File: src/rtl/csa_pkg.sv
// rtl/csa_pkg.sv - shared types and helpers for the carry-save resolver
package csa_pkg;

    typedef enum logic [1:0] {
        IDLE = 2'd0,
        RUN  = 2'd1,
        HOLD = 2'd2
    } csa_state_t;

    // Number of chunk steps needed to resolve a full operand.
    function automatic int nchunk(input int width, input int chunk);
        return width / chunk;
    endfunction

    // Legal geometry: positive chunk that tiles the operand exactly.
    function automatic bit chunk_ok(input int width, input int chunk);
        return (chunk > 0) && (width >= chunk) && ((width % chunk) == 0);
    endfunction

endpackage

File: src/rtl/csa_chunk_adder.sv
// rtl/csa_chunk_adder.sv - combinational CHUNK-bit ripple adder built from full-adder cells
module csa_chunk_adder #(
    parameter int CHUNK = 4
) (
    input  logic [CHUNK-1:0] a,
    input  logic [CHUNK-1:0] b,
    input  logic             cin,
    output logic [CHUNK-1:0] s,
    output logic             cout
);

    logic [CHUNK:0] c;

    assign c[0] = cin;

    // One full-adder cell per bit; the ripple is only CHUNK deep.
    for (genvar i = 0; i < CHUNK; i++) begin : g_fa
        assign s[i]   = a[i] ^ b[i] ^ c[i];
        assign c[i+1] = (a[i] & b[i]) | (c[i] & (a[i] ^ b[i]));
    end

    assign cout = c[CHUNK];

endmodule

File: src/rtl/csa_resolver.sv
// rtl/csa_resolver.sv - resolves a carry-save pair into a binary sum CHUNK bits per clock
module csa_resolver
    import csa_pkg::*;
#(
    parameter int WIDTH = 16,
    parameter int CHUNK = 4
) (
    input  logic             clk,
    input  logic             rst,
    input  logic             in_valid,
    output logic             in_ready,
    input  logic [WIDTH-1:0] in_sum,
    input  logic [WIDTH-1:0] in_carry,
    output logic             out_valid,
    input  logic             out_ready,
    output logic [WIDTH:0]   result,
    output logic             busy
);

    localparam int NCHUNK = nchunk(WIDTH, CHUNK);
    localparam int IDXW   = (NCHUNK > 1) ? $clog2(NCHUNK) : 1;
    localparam logic [IDXW-1:0] IDX_LAST = IDXW'(NCHUNK - 1);

    if (!chunk_ok(WIDTH, CHUNK)) begin : g_bad_geometry
        $error("csa_resolver: WIDTH must be a positive multiple of CHUNK");
    end

    csa_state_t       state_q, state_d;
    logic [WIDTH-1:0] sum_q, sum_d;
    logic [WIDTH-1:0] carry_q, carry_d;
    logic [IDXW-1:0]  idx_q, idx_d;
    logic             c_q, c_d;
    logic [WIDTH:0]   result_q, result_d;

    logic             accept;
    int               base;
    logic [CHUNK-1:0] ch_s;
    logic             ch_cout;

    assign in_ready  = (state_q == IDLE) | ((state_q == HOLD) & out_ready);
    assign accept    = in_valid & in_ready;
    assign out_valid = (state_q == HOLD);
    assign busy      = (state_q == RUN);
    assign result    = result_q;
    assign base      = int'(idx_q) * CHUNK;

    csa_chunk_adder #(
        .CHUNK (CHUNK)
    ) u_chunk (
        .a    (sum_q[base +: CHUNK]),
        .b    (carry_q[base +: CHUNK]),
        .cin  (c_q),
        .s    (ch_s),
        .cout (ch_cout)
    );

    // Next-state: step one chunk per RUN cycle, hold the result until taken, reload on accept.
    always_comb begin
        state_d  = state_q;
        sum_d    = sum_q;
        carry_d  = carry_q;
        idx_d    = idx_q;
        c_d      = c_q;
        result_d = result_q;

        case (state_q)
            IDLE: ;
            RUN: begin
                result_d[base +: CHUNK] = ch_s;
                c_d = ch_cout;
                if (idx_q == IDX_LAST) begin
                    result_d[WIDTH] = ch_cout;
                    state_d         = HOLD;
                end else begin
                    idx_d = idx_q + IDXW'(1);
                end
            end
            HOLD: begin
                if (out_ready) begin
                    state_d = IDLE;
                end
            end
            default: state_d = IDLE;
        endcase

        // Accept only fires in IDLE or in HOLD while the result is being taken.
        if (accept) begin
            sum_d   = in_sum;
            carry_d = in_carry;
            idx_d   = '0;
            c_d     = 1'b0;
            state_d = RUN;
        end
    end

    // State and datapath registers; reset drops any operation in flight.
    always_ff @(posedge clk) begin
        if (rst) begin
            state_q  <= IDLE;
            sum_q    <= '0;
            carry_q  <= '0;
            idx_q    <= '0;
            c_q      <= 1'b0;
            result_q <= '0;
        end else begin
            state_q  <= state_d;
            sum_q    <= sum_d;
            carry_q  <= carry_d;
            idx_q    <= idx_d;
            c_q      <= c_d;
            result_q <= result_d;
        end
    end

endmodule

File: config.mk
export PLATFORM = asap7
export DESIGN_NAME = csa_resolver
export DESIGN_NICKNAME = d
export VERILOG_FILES = /design/src/rtl/csa_pkg.sv /design/src/rtl/csa_chunk_adder.sv /design/src/rtl/csa_resolver.sv
export SDC_FILE = /design/constraint.sdc
export NUM_CORES = 1
export LEC_CHECK = 0
export ABC_AREA = 1
export BUFFER_PORTS_ARGS = -buffer_cell BUFx2_ASAP7_75t_R
export CAP_MARGIN = 20
export CORE_ASPECT_RATIO = 0.8
export CORE_MARGIN = 0.5
export CORE_UTILIZATION = 30
export CORNER = BC
export DETAILED_ROUTE_END_ITERATION = 10
export GPL_TIMING_DRIVEN = 0
export PLACE_DENSITY = 0.58
export SYNTH_ARGS = -nofsm -noshare
export SYNTH_HDL_FRONTEND = slang
export SYNTH_HIERARCHICAL = 1
export SYNTH_MINIMUM_KEEP_SIZE = 0
export SYNTH_SLANG_ARGS = --single-unit
File: constraint.sdc
# times in ps, capacitances in fF
create_clock -name clk -period 380 [get_ports clk]
set_input_delay 19 -clock clk [delete_from_list [all_inputs] [get_ports clk]]
set_output_delay 19 -clock clk [all_outputs]
set_load 1 [all_outputs]
# Word-level counts from Yosys, hierarchy flattened
# Index checks and enable logic that the tools add are counted.
# op_classes
n_bitwise,25
n_eq_ne,8
n_addsub,2
reduce_logical,5
magnitude_cmp,0
multipliers,0
div_mod_pow,0
n_mux,6
shifts,4
# op_table
cell,n
4-bit negation with 33-bit output,1
"4-bit by 33-bit variable shift with 17-bit output, first input constant",1
4-bit by 33-bit variable part select with 17-bit output,1
16-bit by 5-bit variable part select with 4-bit output,2
17-bit bitwise mux,1
1-bit AND,10
1-bit XOR,8
"3-bit by 1-bit inequality test with 1-bit output, second input constant",2
2-bit case mux with 3 select lines,1
3-bit AND reduction,2
1-bit OR,5
"2-bit == test, second input constant",2
2-bit two-way mux,2
"2-bit by 1-bit inequality test with 1-bit output, second input constant",2
"2-bit by 1-bit adder with 2-bit output, second input constant",1
"2-bit by 1-bit == test with 1-bit output, second input constant",1
2-bit zero test,1
1-bit two-way mux,2
"2-bit inequality test, second input constant",1
1-bit inverter,2
2-bit AND reduction,1
2-bit OR reduction,1
# word_totals
inputBits,36
out_inout_bits,20
reg_bits,54
wordCells,57
ramBits,0
latch_bits,0
mem_count,0
romBits,0

# Logic depth before layout (Yosys ltp)
# Gate-level depths: netlist of run 1.
# logic_depth
depth_word,12
ltp_mapped,15

# Cells and area by module
# Netlist of run 1, hierarchy kept.
# modules_own_cells
module,area_each_um2,cells_per_inst,n_inst,seq_area_each_um2
csa_resolver,43.171,325,1,15.746
csa_chunk_adder,1.400,12,1,0.000

# Worst setup path after synthesis of run 1
# No wires, ideal clock.
# synth_timing
path_type,register to register
start,reg idx_q[1]
end,reg result_q[11] (netlist: result[11])
arrival_time_ps,282.3
setup_slack_ps,82.4
path_buffers,2
setup_ps,15.3
stages_incl_launch_ff,16
t_required_ps,364.7
cell_sequence,DFFHQNx1 BUFx4f AND2x2 BUFx3 AOI22x1 NAND2x1 FAx1 INVx3 FAx1 INVx3 FAx1 INVx3 FAx1 INVx3 OAI21x1 NOR2x1
# synth_via
elab_chain_cells,11
# synth_rtl
element,line,source
start: declaration,csa_resolver.sv:31,"logic [IDXW-1:0] idx_q, idx_d;"
start signal: assignment,csa_resolver.sv:109,idx_q <= idx_d;
16-bit by 5-bit variable part select with 4-bit output (on tied branches),"csa_resolver.sv:50, csa_resolver.sv:51",
1-bit XOR,csa_chunk_adder.sv:19,assign c[i+1] = (a[i] & b[i]) | (c[i] & (a[i] ^ b[i]));
1-bit AND,csa_chunk_adder.sv:19,
1-bit OR,csa_chunk_adder.sv:19,
1-bit AND,csa_chunk_adder.sv:19,
1-bit OR,csa_chunk_adder.sv:19,
1-bit AND,csa_chunk_adder.sv:19,
1-bit OR,csa_chunk_adder.sv:19,
1-bit XOR (*),csa_chunk_adder.sv:18,assign s[i] = a[i] ^ b[i] ^ c[i];
via ch_s[3],csa_resolver.sv:37,logic [CHUNK-1:0] ch_s;
4-bit by 33-bit variable part select with 17-bit output (*),csa_resolver.sv:69,result_d[base +: CHUNK] = ch_s;
17-bit bitwise mux (*),csa_resolver.sv:69,
end signal: assignment,csa_resolver.sv:111,result_q <= result_d;
end: declaration,csa_resolver.sv:33,"logic [WIDTH:0] result_q, result_d;"
# Mark *: on every way through the listed nets, which the timed path passes. The rest lies on a longest branch.
# A chain may end at the register's enable or synchronous reset.

# Worst setup path in the final report of run 1
# layout_timing
start,reg idx_q[0]
end,reg result_q[15] (netlist: result[15])
# The elaborated chain is that of the path after synthesis.

==> impl_metrics.yaml, run 1 <==
worst_setup_path:
  arrival_ps: 352
  critPathKind: "flip-flop to flip-flop"
  crit_buf_inv: 6
  crit_fanout: 9
  crit_chain: "BUFx3 -> INVx2 -> NOR2x2 -> AOI22x1 -> NAND2x1 -> FAx1 -> INVx3 -> FAx1 -> INVx3 -> FAx1 -> INVx3 -> FAx1 -> INVx3 -> OAI21x1 -> NOR2x1"
  critPathRequiredTime_ps: 416
  crit_family: "adder cells"
  slowest_stage: "FAx1"
  endpoint_kind: "flip-flop"
  worstSetupStartpointType: "flip-flop"
  cpPeakStageDelay_ps: 44
cells_and_area:
  fillers: 738
  antenna_cells: 0
  area_growth_pct: 26.2
  final_nets: 498
  drive_above_1_share: 0.450
synthesis:
  syn_area_per_cell_um2: 0.132
  syn_area_um2: 44.6
  synth_top_area_cell: "DFFHQNx1"
  synthTopCellsByCount: "DFFHQNx1, INVx1, OAI21x1"
  ys_ff_latch: 54
  synth_ff_type: "DFFHQNx1"
  synth_nets: 377
  async_flop_share: 0
  ys_top_cells_by_area: "DFFHQNx1, OAI21x1, NAND2x2"
  synth_top_area_share: 0.353
  syn_inst: 337
  synth_cell_types: 19
  ys_warn_count: 33
  yosysSeqAreaShare: 0.353
floorplan:
  die_x_um: 14.6
  die_h_um: 11.9
  coreArea_um2: 146
  ios: 56
  dieArea_um2: 174
  start_util: 0.304
  row_count: 40
detailed_routing:
  ant_nets: 0
  m2_length_um: 383
  firstDrtPassIters: 2
  post_drt_via_cell_ratio: 5.63
  wl_m3_um: 362
  wl_per_cell_um: 1.49
  drc: 0
  drt_iter0_drc: 18
  dr_wl_m4_um: 39
  vias: 3029
  routed_wl_um: 803
power:
  power_density_nw_per_um2: 8930
  p_clk_frac: 0.276
  p_int_uw: 349
  combPwrFrac: 0.264
  irDropWorstVdd_mv: 2.16
  swShare: 0.306
  leakage_uw: 0.0350
  p_seq_frac: 0.460
  switchingPower_uw: 154
global_routing:
  grt_overflow_total: 0
  grt_pass1_vias: 2919
  grt_first_pass_wirelength_um: 1360
  grtUsageTotal: 0.0621
  grt_max_degree: 16
clocking:
  clk_latency_ps: 45
  cts_buffers: 5
  clock_sinks: 54
  clkTransAtPathRegs_ps: 22
  cts_tree: "built"
  clockBufferDepth: 2
  cts-root-buf: "BUFx4"
  cts_setup_buffers: 0
  cts_htree_levels: 2
timing:
  rsz0062_at_grt: "no"
  report.final.slew_viol_count: 0
  final.min_clock_period_ps: 316
  fin_hold_ws_ps: 0.917
  max_slew_margin: 0.786
  finClkSkew_ps: 3.05
  hold_viol: 0
  max_slew.worst_pin.slew_ps: 68.6
  setup_viol: 0
  fin_tns_setup_ps: 0
  period_share: 0.831
  final.setup.worst_slack_ps: 64.2
  max_freq_mhz: 3170
worst_hold_path:
  min_path_type: "input pin to flip-flop"
placement:
  dp_worst_setup_slack_ps: 62.5
  dpl.hpwl_um: 607
  globalplace.congestion: 0.525
  port_buffers: 54
job:
  cap_viol_max_count: 0
run_status:
  status: "completed"
## worst register-to-register path: stages, from the launching register on
cell	delay, ps
DFFHQNx1	37
BUFx3	20
INVx2	14
NOR2x2	25
AOI22x1	21
NAND2x1	14
FAx1	26
INVx3	8
FAx1	22
INVx3	8
FAx1	22
INVx3	8
FAx1	44
INVx3	18
OAI21x1	11
NOR2x1	9
## flip-flops by register name, indices dropped and copies added (netlist names)
name / flops
idx_q: 2
c_q: 1
result: 17
sum_q: 16
state_q: 2
carry_q: 16
## per-layer routing
metal / part of all wire / global-route usage
M7: 0 / 0
M6: 0 / 0
M2: 0.48 / 0.158
M4: 0.049 / 0.0181
M5: 0.022 / 0.0122
M3: 0.45 / 0.115
## cells in the final DEF, fill, tap and decap left out, drive strengths merged
cell,n
NOR2,23
NAND3,1
DFFHQN,54
OAI21,52
AOI22,16
AOI21,37
INV,67
BUF,138
AO21,1
FA,4
AND2,17
NAND2,48
## cell type report
cell class / count / area, um2 / share of cell area
well taps: 80 / 2.33 / 0.0415
flip-flops and latches: 54 / 15.7 / 0.280
plain buffers: 17 / 1.90 / 0.0337
clock buffers: 7 / 1.02 / 0.0181
multi-input cells: 199 / 23.7 / 0.421
repair buffers: 114 / 8.31 / 0.148
inverters: 67 / 3.24 / 0.0576
## per-stage QoR
step	instance area (um2)	util	total power, uW	std cells
2_1_floorplan	44.6	-	335	337
3_3_place_gp	50.8	0.347	359	471
3_5_place_dp	50.8	0.347	360	471
4_1_cts	56.2	0.384	506	538
5_1_grt	56.2	0.384	518	538
6_report	56.2	0.384	502	538
## power by group through the flow
stage | clock [uW] | sequential [uW] | combinational (uW)
final | 139 | 231 | 132
after detailed placement | 0 | 240 | 120
after global routing | 147 | 232 | 139
after floorplan | 0 | 239 | 95.9
after CTS | 142 | 231 | 133
after global placement | 0 | 240 | 119
## kinds of logic after synthesis
group | share of synthesized area
AOI/OAI and AO/OA | 0.287
and+or+nand+nor | 0.226
adders and majority gates | 0.0183
DFF | 0.353
buffers and inverters | 0.115
## what timing repair did
| item | CTS | global route |
|---|---|---|
| hold endpoints to repair | 33 | 0 |
| gates resized for setup | 0 | 0 |
| hold buffers | 60 | 0 |
## path summary, 6_finish.rpt
kind	from	endpoint	slack, ps	cells after the start
worst min register to register	carry_q[6]$_SDFFE_PP0P_	carry_q[6]$_SDFFE_PP0P_	45	3
worst max-delay path	idx_q[0]$_SDFFE_PP0P_	result[15]$_SDFFE_PP0P_	64	15
worst min-delay path	in_carry[9]	carry_q[9]$_SDFFE_PP0P_	0.9	4
worst max register to register	idx_q[0]$_SDFFE_PP0P_	result[15]$_SDFFE_PP0P_	64	15
(Power assumes the default switching activity.)
==> run 2: changes to the inputs <==
ABC_AREA = 0   (was 1)
PLACE_DENSITY = 0.6   (was 0.58)
clock period = 282 ps   (was 380 ps; I/O delays follow)
==> run 2 against run 1 <==
Final area is 14% lower. Final cell count fell by 12%. The flow now finishes with violations (setup timing). Critical path type unchanged. Clock skew is 0.42 ps higher. Highest routed layer unchanged. Critical endpoint unchanged. Clock-buffer cell count is the same. Clock power up 46%. Power up 34%. Worst hold slack improved by 0.44 ps. Sequential power up 39%. First-iteration DRC count rose to 3.7 times the previous value. Utilization is 1.8 points higher.
==> impl_metrics.yaml, run 2 <==
run_status:
  status: "finished, violations left"
  violations: "setup timing"
placement:
  port_buffers: 55
  dp_worst_setup_slack_ps: -56.0
  globalplace.congestion: 0.558
  dp_cells: 423
  dpl.hpwl_um: 581
  place_area_um2: 44.0
worst_setup_path:
  critPathKind: "flip-flop to flip-flop"
  crit_fanout: 8
  critPathRequiredTime_ps: 323
  crit_buf_inv: 6
  arrival_ps: 364
  endpoint_kind: "flip-flop"
  slowest_stage: "DFFHQNx1"
  crit_family: "adder cells"
  worstSetupStartpointType: "flip-flop"
  cpPeakStageDelay_ps: 47
  crit_chain: "BUFx6f -> BUFx12f -> NAND2x2 -> OA211x2 -> AO21x1 -> FAx1 -> INVx3 -> FAx1 -> INVx3 -> FAx1 -> INVx3 -> FAx1 -> INVx3 -> NAND2x2 -> NOR2x1 -> OR2x2"
floorplan:
  row_count: 36
  dieArea_um2: 149
  start_util: 0.311
  die_x_um: 13.5
  coreArea_um2: 121
  die_h_um: 11.0
  ios: 56
timing:
  fin_hold_ws_ps: 1.35
  max_freq_mhz: 3090
  setup_viol: 10
  final.min_clock_period_ps: 323
  finClkSkew_ps: 3.47
  rsz0062_at_grt: "yes"
  hold_viol: 0
  report.final.slew_viol_count: 0
  period_share: 1.15
  max_slew_margin: 0.842
  final.setup.worst_slack_ps: -41.4
  max_slew.worst_pin.slew_ps: 50.6
detailed_routing:
  vias: 2889
  firstDrtPassIters: 4
  ant_nets: 0
  wl_per_cell_um: 1.66
  drt_iter0_drc: 67
  drc: 0
  post_drt_via_cell_ratio: 6.09
  routed_wl_um: 788
cells_and_area:
  instances_no_fill: 474
  layout_common_cells: "BUFx2, DFFHQNx1, INVx1, OA211x2, NAND2x1"
  final_common_cell: "BUFx2"
  drive_above_1_share: 0.505
  fin_area_um2: 48.5
  largest_reg_flops: 17
  area_growth_pct: 29.3
  utilization: 0.402
  antenna_cells: 0
  final_nets: 441
clocking:
  cts_tree: "built"
  clk_latency_ps: 45
  clockBufferDepth: 2
  cts_buffers: 5
  clkTransAtPathRegs_ps: 24
  clock_sinks: 54
  cts_htree_levels: 2
  cts-root-buf: "BUFx4"
synthesis:
  yosysSeqAreaShare: 0.420
  ys_ff_latch: 54
  ys_top_cells_by_area: "DFFHQNx1, OA211x2, NAND2x1"
  synth_nets: 336
  syn_inst: 296
  synth_cell_types: 24
  synth_top_area_cell: "DFFHQNx1"
  syn_area_um2: 37.5
  synth_ff_type: "DFFHQNx1"
  syn_area_per_cell_um2: 0.127
  ys_warn_count: 33
  synth_most_common_cell: "DFFHQNx1"
  synthTopCellsByCount: "DFFHQNx1, INVx1, OA211x2"
  async_flop_share: 0
  synth_top_area_share: 0.420
power:
  irDropWorstVdd_mv: 3.68
  combPwrFrac: 0.223
  swShare: 0.275
  p_int_uw: 489
  leakage_uw: 0.0320
  p_clk_frac: 0.301
  switchingPower_uw: 185
  p_seq_frac: 0.477
  power_density_nw_per_um2: 13900
global_routing:
  grt_first_pass_wirelength_um: 1280
  grt_pass1_vias: 2847
  grtUsageTotal: 0.0676
  grt_overflow_total: 0
  grt_max_degree: 18
worst_hold_path:
  min_path_type: "input pin to flip-flop"
job:
  cap_viol_max_count: 0
run 2: cell count changes after synthesis, moves of 6 or more:
cell     previous run  this run
OA211x2             0        40
OAI21x1            52        12
AOI21x1            37         2
NAND2x2            33         1
OR2x2               0        21
AO21x1              1        19
AOI22x1            16         0
OR3x1               0        16
AND2x2             17         2
INVx1              54        40
NAND2x1            15        29
AND3x1              0         6
BUFx6f              0         6
run 2: stage by stage:
step,setup TNS [ps],total power [uW]
4_1_cts,-227,676
3_5_place_dp,-311,469
5_1_grt,-321,692
2_1_floorplan,-127,441
3_3_place_gp,-303,469
6_report,-221,675
run 2: cell families after synthesis:
| family | Yosys count | share of synthesized area |
|---|---|---|
| DFF | 54 | 0.420 |
| buffers and inverters | 68 | 0.113 |
| AOI/OAI and AO/OA | 76 | 0.222 |
| adders and majority gates | 4 | 0.0218 |
| and+or+nand+nor | 94 | 0.223 |
run 2: final timing paths:
path,slack [ps],startpoint,endpoint,cells past startpoint
setup / recovery,-41,idx_q[0]$_SDFFE_PP0P_,result[15]$_SDFFE_PP0P_,16
hold reg to reg,44,result[3]$_SDFFE_PP0P_,result[3]$_SDFFE_PP0P_,2
hold / removal,1,in_carry[10],carry_q[10]$_SDFFE_PP0P_,3
setup reg to reg,-41,idx_q[0]$_SDFFE_PP0P_,result[15]$_SDFFE_PP0P_,16
run 2: power by group through the flow:
stage,combinational [uW],sequential [uW],clock (uW)
2_1_floorplan,109,332,0
3_3_place_gp,136,333,0
3_5_place_dp,136,333,0
4_1_cts,150,322,204
5_1_grt,157,323,212
6_report,150,322,203
run 2: layer usage:
metal	up-vias	wire, um	track usage
M7	-	0	0
M6	0	0	0
M5	0	18	0.0152
M4	36	57	0.0212
M3	146	348	0.128
M2	1535	363	0.166
M1	1172	-	-
run 2: timing repair:
action,CTS,global route
hold endpoints to repair,22,0
pin swaps,4,2
gates resized for setup,2,0
hold buffers,36,0
setup buffers,6,1
endpoints found under the setup margin,10,11
gates cloned,0,0
run 2: area by class of cell:
type                       count  area (um2)
fill                         612        72.2
multi-input combinational    174        17.7
sequential                    54        15.7
timing repair buffer          98        7.25
inverter                      48        2.33
buffer                        20        2.25
tap                           72        2.10
clock buffer                   7        1.06
clock inverter                 1       0.117
run 2: worst register-to-register path, stage by stage (launching register included):
cell      delay, ps
DFFHQNx1         47
BUFx6f           20
BUFx12f          16
NAND2x2           6
OA211x2          26
AO21x1           19
FAx1             23
INVx3             8
FAx1             22
INVx3             8
FAx1             22
INVx3             9
FAx1             45
INVx3            12
NAND2x2          11
NOR2x1           10
OR2x2            14
==> run 3: changes to the inputs <==
BUFFER_PORTS_ARGS = -buffer_cell BUFx4_ASAP7_75t_R   (was -buffer_cell BUFx2_ASAP7_75t_R)
==> run 3 against run 2 <==
The run still ends with setup timing unresolved. Register-to-register slack worse by 3 ps. Sequential share of layout area is 0.77 points lower. Sequential cell count unchanged. Fmax is 0.98% lower. Utilization is 0.98 points higher. Global-route usage barely moved. Die area unchanged. Sequential power about the same. Power increased by 3.7%. Critical endpoint is now result[11]$_SDFFE_PP0P_. Largest cell class unchanged.
==> impl_metrics.yaml, run 3 (same netlist as run 2, synthesis figures left out) <==
power:
  power_density_nw_per_um2: 14100
  leakage_uw: 0.0343
  irDropWorstVdd_mv: 3.74
  power.total_uw: 700
worst_setup_path:
  endpoint_kind: "flip-flop"
  critPathKind: "flip-flop to flip-flop"
  reg2reg_depth: 16
  critPathRequiredTime_ps: 319
  arrival_ps: 364
  crit_fanout: 6
  worstSetupStartpointType: "flip-flop"
detailed_routing:
  post_drt_via_cell_ratio: 6.11
  drc: 0
  vias: 2837
  drt_iter0_drc: 65
  routed_wl_um: 791
  ant_nets: 0
  wl_per_cell_um: 1.70
  firstDrtPassIters: 3
worst_hold_path:
  min_path_type: "input pin to flip-flop"
  min_path_cells: 3
cells_and_area:
  fillers: 643
  fin_area_um2: 49.7
  final_nets: 431
  antenna_cells: 0
  area_growth_pct: 32.4
  layout_common_cells: "BUFx4, DFFHQNx1, INVx1, OA211x2, BUFx2"
  instances_no_fill: 464
  drive_above_1_share: 0.492
  largest_reg_flops: 17
  final_common_cell: "BUFx4"
floorplan:
  coreArea_um2: 121
  die_x_um: 13.5
  die_h_um: 11.0
  row_count: 36
  start_util: 0.311
  dieArea_um2: 149
  ios: 56
clocking:
  clkTransAtPathRegs_ps: 23
  clock_sinks: 54
  cts_htree_levels: 2
  clk_latency_ps: 46
  clockBufferDepth: 2
  cts-root-buf: "BUFx4"
  cts_buffers: 5
  cts_tree: "built"
global_routing:
  grt_first_pass_wirelength_um: 1250
  grt_max_degree: 18
  grtUsageTotal: 0.0677
  grt_overflow_total: 0
  grt_pass1_vias: 2671
timing:
  fin_tns_setup_ps: -260
  final.min_clock_period_ps: 327
  max_freq_mhz: 3060
  max_slew_margin: 0.839
  setup_viol: 10
  max_slew.worst_pin.slew_ps: 51.5
  period_share: 1.16
  finClkSkew_ps: 3.81
  report.final.slew_viol_count: 0
  rsz0062_at_grt: "yes"
  hold_viol: 0
  final.setup.worst_slack_ps: -44.6
  fin_hold_ws_ps: 1.31
placement:
  dpl.hpwl_um: 578
  globalplace.congestion: 0.559
  dp_cells: 423
  port_buffers: 55
  place_area_um2: 45.7
run_status:
  status: "finished, violations left"
  violations: "setup timing"
job:
  cap_viol_max_count: 0
[run 3: cell types whose count changed in the layout (fill, tap and decap cells not counted), sizes merged]
cell,previous run,this run
BUF,125,115
[run 3: metrics by stage]
step,utilization,setup WS (ps)
after detailed placement,0.378,-54.2
after floorplan,-,-36.7
after global placement,0.378,-55.5
after global routing,0.412,-59.3
final,0.412,-44.6
after CTS,0.407,-43.8
[run 3: worst max-delay path, stage by stage, from the launching register on]
cell	delay (ps)
DFFHQNx1	47
BUFx6f	19
BUFx6f	14
NAND2x1	5
OA211x2	25
AO21x1	21
FAx1	25
INVx3	9
FAx1	23
INVx3	9
FAx1	22
INVx3	9
FAx1	44
INVx3	11
NAND2x2	9
BUFx3	17
OAI21x1	8
[run 3: area by class of cell]
cell class                      instances  area, um2  area share
Multi-Input combinational cell        174       17.7       0.355
Sequential cell                        54       15.7       0.317
Timing Repair Buffer                   88       8.33       0.168
Inverter                               48       2.33      0.0469
Buffer                                 20       2.25      0.0452
Tap cell                               72       2.10      0.0423
Clock buffer                            7       1.18      0.0238
Clock inverter                          1      0.102     0.00205
[run 3: worst paths after layout]
kind	start	endpoint	slack (ps)
worst max-delay path	idx_q[0]$_SDFFE_PP0P_	result[11]$_SDFFE_PP0P_	-45
worst min-delay path	rst	state_q[0]$_SDFFE_PP0P_	1
worst max register to register	idx_q[0]$_SDFFE_PP0P_	result[11]$_SDFFE_PP0P_	-45
worst min register to register	result[3]$_SDFFE_PP0P_	result[3]$_SDFFE_PP0P_	44
[run 3: what timing repair did]
item                                    CTS  global route
pin swaps                                 4             6
hold buffers                             20             0
gates resized for setup                   3             1
setup buffers                             7             6
endpoints found under the hold margin    20             0
endpoints found under the setup margin   10            11
[run 3: routing by layer]
layer | global-route usage | vias up | routed length, um
M1 | - | 1152 | -
M2 | 0.177 | 1484 | 344
M3 | 0.115 | 166 | 342
M4 | 0.0196 | 35 | 80
M5 | 0.0220 | 0 | 23
M6 | 0 | 0 | 0
M7 | 0 | - | 0
[run 3: report_power, final]
part           leakage, uW  switching, uW  total (uW)  internal [uW]
logic               0.0244           73.0         160           86.8
clock network      0.00115            102         219            117
registers          0.00876           11.2         322            310
total               0.0343            186         700            514
